$ cat config.mk
export PLATFORM = asap7
export DESIGN_NAME = mem_arbiter
export DESIGN_NICKNAME = d
export VERILOG_FILES = /design/src/rtl/mem_arbiter.sv
export SDC_FILE = /design/constraint.sdc
export NUM_CORES = 1
export LEC_CHECK = 0
export ABC_CLOCK_PERIOD_IN_PS = 300
export BUFFER_PORTS_ARGS = -buffer_cell BUFx2_ASAP7_75t_R
export CAP_MARGIN = 20
export CORE_MARGIN = 0.75
export CORE_UTILIZATION = 50
export CORNER = BC
export DETAILED_ROUTE_END_ITERATION = 12
export PLACE_DENSITY_LB_ADDON = 0.08
export SLEW_MARGIN = 20
export SYNTH_ARGS = -nofsm -noshare
export SYNTH_HDL_FRONTEND = slang
export SYNTH_SLANG_ARGS = --single-unit
export TNS_END_PERCENT = 20
$ cat constraint.sdc
# times in ps, capacitances in fF
create_clock -name clk -period 300 [get_ports clk]
set_clock_uncertainty 5 [all_clocks]
set_input_delay 30 -clock clk [delete_from_list [all_inputs] [get_ports clk]]
set_output_delay 30 -clock clk [all_outputs]
set_load 1 [all_outputs]
$ cat src/rtl/mem_arbiter.sv
// Arbitrates an instruction port and a data port onto one shared memory port.
// One transaction in flight; data wins except after two back-to-back data grants.
module mem_arbiter #(
   parameter int          LATENCY    = 2,
   parameter logic [31:0] DATA_LIMIT = 32'h0000_3000,
   parameter logic [31:0] MEM_SIZE   = 32'h0000_4000
) (
   input  logic        clk,
   input  logic        reset,
   input  logic        i_req,
   input  logic [31:0] i_addr,
   output logic        i_ack,
   output logic [31:0] i_rdata,
   output logic        i_err,
   input  logic        d_req,
   input  logic        d_we,
   input  logic [31:0] d_addr,
   input  logic [31:0] d_wdata,
   output logic        d_ack,
   output logic [31:0] d_rdata,
   output logic        d_err,
   output logic [31:0] m_addr,
   output logic [31:0] m_wdata,
   output logic        m_read,
   output logic        m_write,
   input  logic [31:0] m_rdata,
   output logic        busy
);

   typedef enum logic [1:0] {IDLE, ACCESS, RESP} state_t;

   localparam logic [3:0] LAST = 4'(LATENCY - 1);

   state_t      state, state_nxt;
   logic [1:0]  data_streak;
   logic        owner_d, we_r, err_r;
   logic [3:0]  cnt;
   logic [31:0] rdata_r;
   logic        grant_d, grant_i, d_bad, i_bad, req_err;

   always_comb begin
      grant_d = d_req && !(i_req && data_streak == 2'd2);
      grant_i = i_req && !grant_d;
      d_bad   = (d_addr[1:0] != 2'b00) || (d_addr >= DATA_LIMIT);
      i_bad   = (i_addr[1:0] != 2'b00) || (i_addr < DATA_LIMIT) || (i_addr >= MEM_SIZE);
      req_err = grant_d ? d_bad : i_bad;
   end

   always_comb begin
      state_nxt = state;
      case (state)
         IDLE:    if (grant_d || grant_i) state_nxt = req_err ? RESP : ACCESS;
         ACCESS:  if (cnt == LAST) state_nxt = RESP;
         RESP:    state_nxt = IDLE;
         default: state_nxt = IDLE;
      endcase
   end

   always_ff @(posedge clk or posedge reset) begin
      if (reset) state <= IDLE;
      else       state <= state_nxt;
   end

   // rdata_r is cleared at grant so writes and rejected accesses return zero
   always_ff @(posedge clk or posedge reset) begin
      if (reset) begin
         data_streak <= 2'd0;
         owner_d     <= 1'b0;
         we_r        <= 1'b0;
         err_r       <= 1'b0;
         cnt         <= 4'd0;
         rdata_r     <= 32'd0;
         m_addr      <= 32'd0;
         m_wdata     <= 32'd0;
      end else begin
         case (state)
            IDLE: if (grant_d || grant_i) begin
               owner_d <= grant_d;
               m_addr  <= grant_d ? d_addr : i_addr;
               if (grant_d) m_wdata <= d_wdata;
               we_r    <= grant_d && d_we;
               err_r   <= req_err;
               rdata_r <= 32'd0;
               cnt     <= 4'd0;
               if (grant_d) data_streak <= (data_streak == 2'd2) ? 2'd2 : data_streak + 2'd1;
               else         data_streak <= 2'd0;
            end
            ACCESS: begin
               cnt <= cnt + 4'd1;
               if (cnt == LAST && !we_r) rdata_r <= m_rdata;
            end
            default: ;
         endcase
      end
   end

   // strobes decode straight from state so an async reset drops them at once
   assign m_read  = (state == ACCESS) && !we_r;
   assign m_write = (state == ACCESS) && we_r && (cnt == 4'd0);
   assign busy    = (state != IDLE);
   assign d_ack   = (state == RESP) && owner_d;
   assign i_ack   = (state == RESP) && !owner_d;
   assign d_err   = d_ack && err_r;
   assign i_err   = i_ack && err_r;
   assign d_rdata = d_ack ? rdata_r : 32'd0;
   assign i_rdata = i_ack ? rdata_r : 32'd0;

endmodule

==> results of run 1 <==
-- per-layer routing --
layer,vias up,global-route usage,part of all wire
M1,2838,-,-
M2,3806,0.264,0.34
M3,583,0.236,0.47
M4,156,0.0418,0.13
M5,0,0.0481,0.058
M6,0,0,0
M7,-,0,0
-- cells by family (layout without fill, tap and decap cells) --
| group | Yosys count | count (layout) | synth area share |
|---|---|---|---|
| and+or+nand+nor | 228 | 228 | 0.244 |
| xor gates and xnor gates | 1 | 1 | 0.00192 |
| other | 1 | 107 | 0.000524 |
| DFF | 107 | 107 | 0.486 |
| AOI/OAI and AO/OA | 150 | 150 | 0.172 |
| buffers and inverters | 155 | 508 | 0.0960 |
-- cell usage after synthesis, types with 2 or more instances --
cell type / instances / share of area
OR4x1: 8 / 0.0098
OR5x1: 4 / 0.0056
DFFASRHQNx1: 107 / 0.49
INVx1: 113 / 0.059
NOR2x1: 70 / 0.073
AND3x1: 33 / 0.035
AND4x1: 2 / 0.0024
BUFx2: 39 / 0.034
OR3x1: 39 / 0.041
NAND2x1: 4 / 0.0042
AND2x2: 66 / 0.069
AO21x1: 74 / 0.078
BUFx3: 2 / 0.0021
OA21x2: 67 / 0.082
AO32x1: 2 / 0.0028
OA211x2: 4 / 0.0056
-- placed cells by master (no fill, tap or decap), types with 8 or more instances in the layout --
cell           n
OR3x1         39
OR4x1          8
DFFASRHQNx1  107
AND2x2        66
BUFx3          9
AND3x1        33
BUFx2        366
TIEHIx1      107
NOR2x1        70
BUFx4          9
INVx1        112
OA21x2        67
AO21x1        74
-- stage by stage --
stage,hold WS (ps),setup WS [ps]
after global routing,1.02,19.7
final,3.40,30.1
after detailed placement,41.5,75.7
after global placement,41.4,78.9
after CTS,1.10,31.0
after floorplan,29.6,67.8
-- repair_timing --
item	4_1_cts	5_1_grt
setup endpoints to repair	0	0
hold endpoints to repair	71	0
hold buffers	99	0
-- where the power goes --
group	switching, mW	internal, mW	total (mW)
clock	0.192	0.131	0.323
combinational	0.289	0.319	0.608
sequential	0.0364	0.552	0.589
total	0.517	1.00	1.52
-- area by class of cell --
class	count	area [sq um]	share of cell area
tap	94	2.74	0.0233
inverter	114	5.02	0.0425
clock inverter	5	0.714	0.00606
sequential	107	40.6	0.344
timing repair buffer	378	27.9	0.237
clock buffer	11	1.39	0.0118
multi-input combinational	379	34.9	0.296
tie	107	4.68	0.0397
-- flip-flops by register name (all words and copies together) (netlist names) --
signal / flops
err_r: 1
m_addr: 32
owner_d: 1
data_streak: 2
we_r: 1
state: 2
rdata_r: 32
cnt: 4
m_wdata: 32
-- worst min-delay path: stages --
cell    delay, ps
BUFx2          15
AND4x1         14
AO21x1         13
-- worst max path at each step --
stage / from / to / slack (ps) / cells past startpoint
after floorplan: reset / cnt[0] / 68 / 1
after global placement: state[1] / rdata_r[9] / 79 / 5
after detailed placement: state[1] / rdata_r[2] / 76 / 5
after CTS: state[0] / i_rdata[2] / 31 / 5
after global routing: state[0] / d_rdata[4] / 20 / 5
final: state[0] / i_rdata[2] / 30 / 5
==> impl_metrics.py, run 1 <==
metrics = {
    "clock_tree": {
        "postCtsSetupBuffers": 0,
        "clk_latency_ps": 49,
        "clockRootBuffer": "BUFx4",
        "cts-resized-gates": 0,
        "clock_sinks": 107,
        "htreeDepth": 3,
        "numCtsBuffers": 9,
        "clk_pin_slew_ps": 23,
        "tritoncts": "built",
        "clockBufferDepth": 2,
    },
    "sta": {
        "rsz0062_at_grt": "no",
        "fmax_mhz": 3710,
        "fin_crit_ps": 270,
        "hold_viol": 0,
        "finalSetupViolations": 0,
        "slew_headroom": 0.592,
        "worstMarginPinSlew_ps": 130,
        "fin_crit_sh": 0.900,
        "setup_tns_ps": 0,
        "final_max_slew_viol_count": 0,
    },
    "critical_path": {
        "crit_family": "buffers and inverters",
        "critPathKind": "flop to output port",
        "required_ps": 265,
        "timing.rr.end": "rdata_r[2]",
        "critical_path_buf_inv_count": 3,
        "arrival_ps": 235,
        "reg2regPathDepth": 5,
        "start_kind": "flop",
        "crit_chain": "INVx2, OR3x1, BUFx3, NOR2x1, BUFx2",
        "path_max_fanout": 34,
        "end_kind": "output port",
        "r2r-start": "state[1]",
        "slowest_stage": "DFFASRHQNx1",
        "crit_path_max_incr_delay_ps": 57,
        "rrSetupSlack_ps": 70,
    },
    "min_path": {
        "hold_class": "input pin to flop",
        "worstHoldPathCells": 3,
        "min_to": "data_streak[1]",
        "min_from": "d_req",
    },
    "final_layout": {
        "fin_util": 0.720,
        "antenna_cells": 0,
        "nets": 1229,
        "stdcell_area_sq_um": 118,
        "area_growth_pct": 41.2,
        "drive_above_1_share": 0.486,
        "instances_no_fill": 1195,
        "fillCellCount": 977,
    },
    "floorplan": {
        "io_pins": 268,
        "die_x_um": 14.4,
        "die_h_um": 14.4,
        "core_sq_um": 164,
        "floorplan.initialDensity": 0.510,
        "die_area_sq_um": 208,
        "rows": 47,
    },
    "grt": {
        "grt_overflow": 0,
        "grt_use_total": 0.120,
        "grt_max_degree": 44,
        "grt_pass1_wl_um": 3280,
        "grt_pass1_vias": 7150,
    },
    "placed_design": {
        "portBuffers": 267,
        "hpwl_um": 1470,
        "place_area_sq_um": 109,
        "dp.cells": 1080,
        "globalplace.congestion": 0.587,
    },
    "drt": {
        "wl_per_cell_um": 1.70,
        "vias_per_cell": 6.18,
        "wl_m4_um": 255,
        "wl_m2_um": 698,
        "dr_wl_m3_um": 960,
        "wl_um": 2030,
        "via_count": 7383,
        "drt_iter0_markers": 173,
        "ant_nets": 0,
        "drcViolationCount": 0,
        "dr.pass1.iters": 4,
    },
    "power_and_ir_drop": {
        "vdd_drop_max_v": 0.00365,
        "power_density_nw_per_um2": 12900,
        "power.leakage_nw": 59.7,
        "power_mw": 1.52,
    },
    "synthesis": {
        "async_flop_share": 1.00,
        "syn-cell-area_sq_um": 83.5,
        "syn_inst": 642,
        "ys_types": 24,
        "avgSynthCellArea_sq_um": 0.130,
        "synthFlopType": "DFFASRHQNx1",
        "synth_seq_area_share": 0.486,
        "yosys_warnings": 1,
        "ys_ff_latch": 107,
    },
    "flow_run": {
        "max_cap_violations": 0,
    },
    "status": {
        "status": "completed",
    },
}
Power figures use the tool's default switching activity.
==> run 2, diff against run 1 <==
Settings changed: ABC_CLOCK_PERIOD_IN_PS 300 to 219, BUFFER_PORTS_ARGS -buffer_cell BUFx2_ASAP7_75t_R to -buffer_cell BUFx4_ASAP7_75t_R, CORE_UTILIZATION 50 to 45.
Clock period 300 ps to 219 ps, I/O delays scaled along.
==> impl_metrics.py, run 2 (synthesis results as in run 1) <==
metrics = {
    "critical_path": {
        "arrival_ps": 199,
        "slowest_stage": "DFFASRHQNx1",
        "rrSetupSlack_ps": 11,
        "crit_family": "buffers and inverters",
        "cp.depth": 5,
        "critPathKind": "flop to output port",
        "reg2regPathDepth": 7,
        "critical_path_buf_inv_count": 3,
        "required_ps": 192,
        "crit_start": "state[1]",
        "crit_chain": "BUFx3, OR3x2, BUFx6f, NOR2x1, BUFx4f",
        "r2r-start": "state[0]",
        "end_kind": "output port",
        "path_max_fanout": 12,
        "endpoint": "i_rdata[20]",
        "crit_path_max_incr_delay_ps": 45,
        "timing.rr.end": "rdata_r[1]",
        "start_kind": "flop",
    },
    "clock_tree": {
        "clk_latency_ps": 51,
        "clockRootBuffer": "BUFx4",
        "numCtsBuffers": 9,
        "tritoncts": "built",
        "clockBufferDepth": 2,
        "clock_sinks": 107,
        "htreeDepth": 3,
        "clk_pin_slew_ps": 25,
    },
    "drt": {
        "routed.top_layer": "M5",
        "wl_um": 2140,
        "drcViolationCount": 0,
        "wl_per_cell_um": 1.74,
        "wl_m2_um": 759,
        "vias_per_cell": 6.06,
        "drt_iter0_markers": 217,
        "dr.pass1.iters": 4,
        "ant_nets": 0,
        "dr_wl_m3_um": 986,
        "wl_m4_um": 266,
        "via_count": 7470,
    },
    "floorplan": {
        "core_sq_um": 184,
        "rows": 50,
        "die_area_sq_um": 229,
        "die_h_um": 15.1,
        "floorplan.initialDensity": 0.455,
        "io_pins": 268,
        "die_x_um": 15.1,
    },
    "final_layout": {
        "drive_above_1_share": 0.508,
        "final_cell_mix": "227 x BUFx4, 113 x BUFx2, 112 x INVx1, 107 x DFFASRHQNx1, 107 x TIEHIx1",
        "final_common_cell": "BUFx4",
        "nets": 1261,
        "reg_top3": "m_addr: 32 flops, m_wdata: 32 flops, rdata_r: 32 flops",
        "antenna_cells": 0,
        "area_growth_pct": 56.2,
        "fillCellCount": 1014,
    },
    "sta": {
        "fin_crit_ps": 226,
        "fmax_mhz": 4430,
        "finalWorstSetupSlack_ps": -6.55,
        "slew_headroom": 0.717,
        "rsz0062_at_grt": "yes",
        "hold_viol": 0,
        "final_max_slew_viol_count": 0,
        "hold_slack_ps": 2.03,
        "setup_tns_ps": -269,
        "fin_crit_sh": 1.03,
        "worstMarginPinSlew_ps": 90.6,
        "finalSetupViolations": 61,
    },
    "min_path": {
        "hold_class": "input pin to flop",
    },
    "grt": {
        "grt_overflow": 0,
        "grt_use_total": 0.113,
        "grt_max_degree": 41,
        "grt_pass1_wl_um": 3350,
        "grt_pass1_vias": 7115,
    },
    "power_and_ir_drop": {
        "power_mw": 2.23,
        "vdd_drop_max_v": 0.00498,
        "power_density_nw_per_um2": 17100,
        "power.leakage_nw": 74.7,
    },
    "flow_run": {
        "max_cap_violations": 0,
    },
    "placed_design": {
        "globalplace.congestion": 0.565,
        "hpwl_um": 1540,
        "portBuffers": 267,
    },
    "status": {
        "violations": "negative setup slack",
        "status": "finished with violations",
    },
}
## run 2: changes by cell type in the layout (fill, tap and decap cells not counted), sizes merged
| cell | previous run | this run |
|---|---|---|
| BUF | 389 | 422 |
| INV | 118 | 117 |
## run 2: through the flow
| stage | instances | setup WS, ps | utilization | cell area, sq um |
|---|---|---|---|---|
| 2_1_floorplan | 748 | 28.0 | - | 88.2 |
| 3_3_place_gp | 1098 | 24.5 | 0.641 | 118 |
| 3_5_place_dp | 1098 | 22.4 | 0.641 | 118 |
| 4_1_cts | 1220 | -6.67 | 0.701 | 129 |
| 5_1_grt | 1233 | -13.7 | 0.710 | 130 |
| 6_report | 1233 | -6.55 | 0.710 | 130 |
## run 2: report_power, final
part,internal (mW),switching [mW],total (mW),leakage (nW)
Sequential,0.756,0.0464,0.803,12.2
Clock,0.170,0.255,0.425,1.40
Combinational,0.586,0.413,1.00,61.1
## run 2: final cells by class
cell class                      count  area (sq um)  area share
Sequential cell                   107          40.6       0.311
Timing Repair Buffer              410          40.0       0.306
Multi-Input combinational cell    379          35.3       0.271
Inverter                          114          5.02      0.0384
Tie cell                          107          4.68      0.0359
Tap cell                          100          2.92      0.0224
Clock buffer                       12          1.40      0.0107
Clock inverter                      4         0.598     0.00458
## run 2: worst reg2reg max path, stage delays in order, from the launching register on
cell and delay [ps]:
DFFASRHQNx1 48, INVx2 9, BUFx3 18, OA211x2 31, AOI21x1 25, BUFx6f 24, AND3x1 23, AO21x1 12
## run 2: how the worst min path moves through the flow
| stage | cells past startpoint | to | start |
|---|---|---|---|
| CTS | 4 | rdata_r[9] | m_rdata[9] |
| floorplan | 1 | we_r | d_we |
| global placement | 2 | m_wdata[17] | d_wdata[17] |
| detailed placement | 2 | m_wdata[26] | d_wdata[26] |
| global route | 4 | rdata_r[30] | m_rdata[30] |
| finish | 4 | rdata_r[28] | m_rdata[28] |
## run 2: routing by layer
| metal | vias to the layer above | GRT usage |
|---|---|---|
| M2 | 3864 | 0.252 |
| M4 | 153 | 0.0470 |
| M3 | 551 | 0.214 |
| M1 | 2902 | - |
| M6 | 0 | 0 |
| M5 | 0 | 0.0471 |
| M7 | - | 0 |
## run 2: timing repair
item | CTS | global route
pin swaps | 2 | 2
gates cloned | 2 | 2
resized for setup | 56 | 23
setup buffers | 3 | 0
hold buffers | 101 | 11
hold endpoints to repair | 88 | 11
setup endpoints to repair | 68 | 68
==> run 3, diff against run 2 <==
Settings changed: BUFFER_PORTS_ARGS -buffer_cell BUFx4_ASAP7_75t_R to unset, CORE_MARGIN 0.75 to 2, CORE_UTILIZATION 45 to 54, DONT_BUFFER_PORTS set to 1, RECOVER_POWER set to 25.
==> impl_metrics.py, run 3 (synthesis results as in run 1) <==
metrics = {
    "min_path": {
        "min_from": "d_wdata[12]",
        "hold_class": "input pin to flop",
    },
    "status": {
        "status": "completed",
    },
    "drt": {
        "via_count": 7483,
        "vias_per_cell": 6.67,
        "wl_per_cell_um": 2.27,
        "drt_iter0_markers": 181,
        "wl_um": 2550,
        "dr.pass1.iters": 4,
        "dr_wl_m3_um": 1200,
        "wl_m4_um": 414,
        "drcViolationCount": 0,
        "ant_nets": 0,
        "wl_m2_um": 727,
    },
    "sta": {
        "fmax_mhz": 4580,
        "worstMarginPinSlew_ps": 110,
        "fin_crit_sh": 0.997,
        "hold_slack_ps": 2.16,
        "finalSetupViolations": 0,
        "rsz0062_at_grt": "yes",
        "final_max_slew_viol_count": 0,
        "fin_crit_ps": 218,
        "slew_headroom": 0.655,
        "hold_viol": 0,
    },
    "final_layout": {
        "final_cell_mix": "283 x BUFx2, 111 x INVx1, 107 x DFFASRHQNx1, 107 x TIEHIx1, 74 x AO21x1",
        "area_growth_pct": 37.6,
        "drive_above_1_share": 0.479,
        "antenna_cells": 0,
        "reg_top3": "m_addr: 32 flops, m_wdata: 32 flops, rdata_r: 32 flops",
        "nets": 1160,
        "instances_no_fill": 1122,
        "stdcell_area_sq_um": 115,
        "final_common_cell": "BUFx2",
    },
    "critical_path": {
        "crit_start": "state[1]",
        "slowest_stage": "DFFASRHQNx1",
        "crit_path_max_incr_delay_ps": 46,
        "path_max_fanout": 34,
        "crit_chain": "BUFx3, OR3x1, BUFx10, NOR2x1",
        "start_kind": "flop",
        "critPathKind": "flop to output port",
        "r2r-start": "state[1]",
        "end_kind": "output port",
        "arrival_ps": 191,
        "required_ps": 192,
    },
    "clock_tree": {
        "clk_latency_ps": 49,
        "clock_sinks": 107,
        "htreeDepth": 3,
        "numCtsBuffers": 9,
        "tritoncts": "built",
        "clockRootBuffer": "BUFx4",
        "clk_pin_slew_ps": 24,
        "clockBufferDepth": 2,
    },
    "placed_design": {
        "portBuffers": 0,
        "dp.cells": 817,
        "globalplace.congestion": 0.597,
        "hpwl_um": 1700,
        "place_area_sq_um": 89.9,
    },
    "floorplan": {
        "die_area_sq_um": 270,
        "core_sq_um": 150,
        "die_x_um": 16.4,
        "die_h_um": 16.4,
        "floorplan.initialDensity": 0.556,
        "io_pins": 268,
        "rows": 45,
    },
    "grt": {
        "grt_pass1_wl_um": 3460,
        "grt_pass1_vias": 6325,
        "grt_max_degree": 40,
        "grt_overflow": 0,
        "grt_use_total": 0.101,
    },
    "power_and_ir_drop": {
        "power.leakage_nw": 59.4,
        "power_density_nw_per_um2": 18200,
        "vdd_drop_max_v": 0.00575,
        "power_mw": 2.09,
    },
    "flow_run": {
        "max_cap_violations": 0,
    },
}
[run 3: worst paths after layout]
path / slack (ps) / cells after the start / to
worst max register to register: 4 / 8 / rdata_r[2]
worst min-delay path: 2 / 4 / m_wdata[12]
worst max-delay path: 0.7 / 4 / i_rdata[4]
worst min register to register: 47 / 2 / owner_d
max in group asynchronous: 141 / 5 / rdata_r[3]
min in group asynchronous: 26 / 5 / m_wdata[16]
[run 3: critical path: cells and delay by family, from the launching register on]
family	cells	cell delay, ps
flip-flops	1	46
buffers and inverters	2	42
AND/OR/NAND/NOR	2	40
[run 3: metal layers]
metal	share of wire	track usage	vias up
M7	0	0	-
M6	0	0	0
M5	0.080	0.0508	0
M4	0.16	0.0625	175
M3	0.47	0.192	718
M2	0.29	0.194	3890
M1	-	-	2700
[run 3: through the flow]
stage               worst slack (ps)  setup TNS (ps)  utilization
finish                         0.721               0        0.764
global placement                14.6               0        0.598
detailed placement              9.52               0        0.598
global route                   -4.89           -37.4        0.764
CTS                             2.45               0        0.694
floorplan                       28.0               0            -
[run 3: what timing repair did]
item / CTS / global route
pin swaps: 0 / 2
setup buffers: 2 / 3
setup endpoints to repair: 68 / 99
hold buffers: 168 / 113
gates resized for setup: 0 / 41
hold endpoints to repair: 132 / 70
cloned: 0 / 3
[run 3: where the power goes]
| group | total (mW) | internal [mW] | switching (mW) | leakage [nW] |
|---|---|---|---|---|
| clock | 0.451 | 0.208 | 0.243 | 1.59 |
| sequential | 0.804 | 0.756 | 0.0475 | 12.2 |
| combinational | 0.834 | 0.418 | 0.416 | 45.6 |
[run 3: layout make-up]
type                            instances  area, sq um
Clock buffer                           14         1.79
Clock inverter                          2        0.190
Fill cell                             704         35.4
Inverter                              114         5.03
Multi-Input combinational cell        379         36.4
Sequential cell                       107         40.6
Tap cell                               90         2.62
Tie cell                              107         4.68
Timing Repair Buffer                  309         23.6
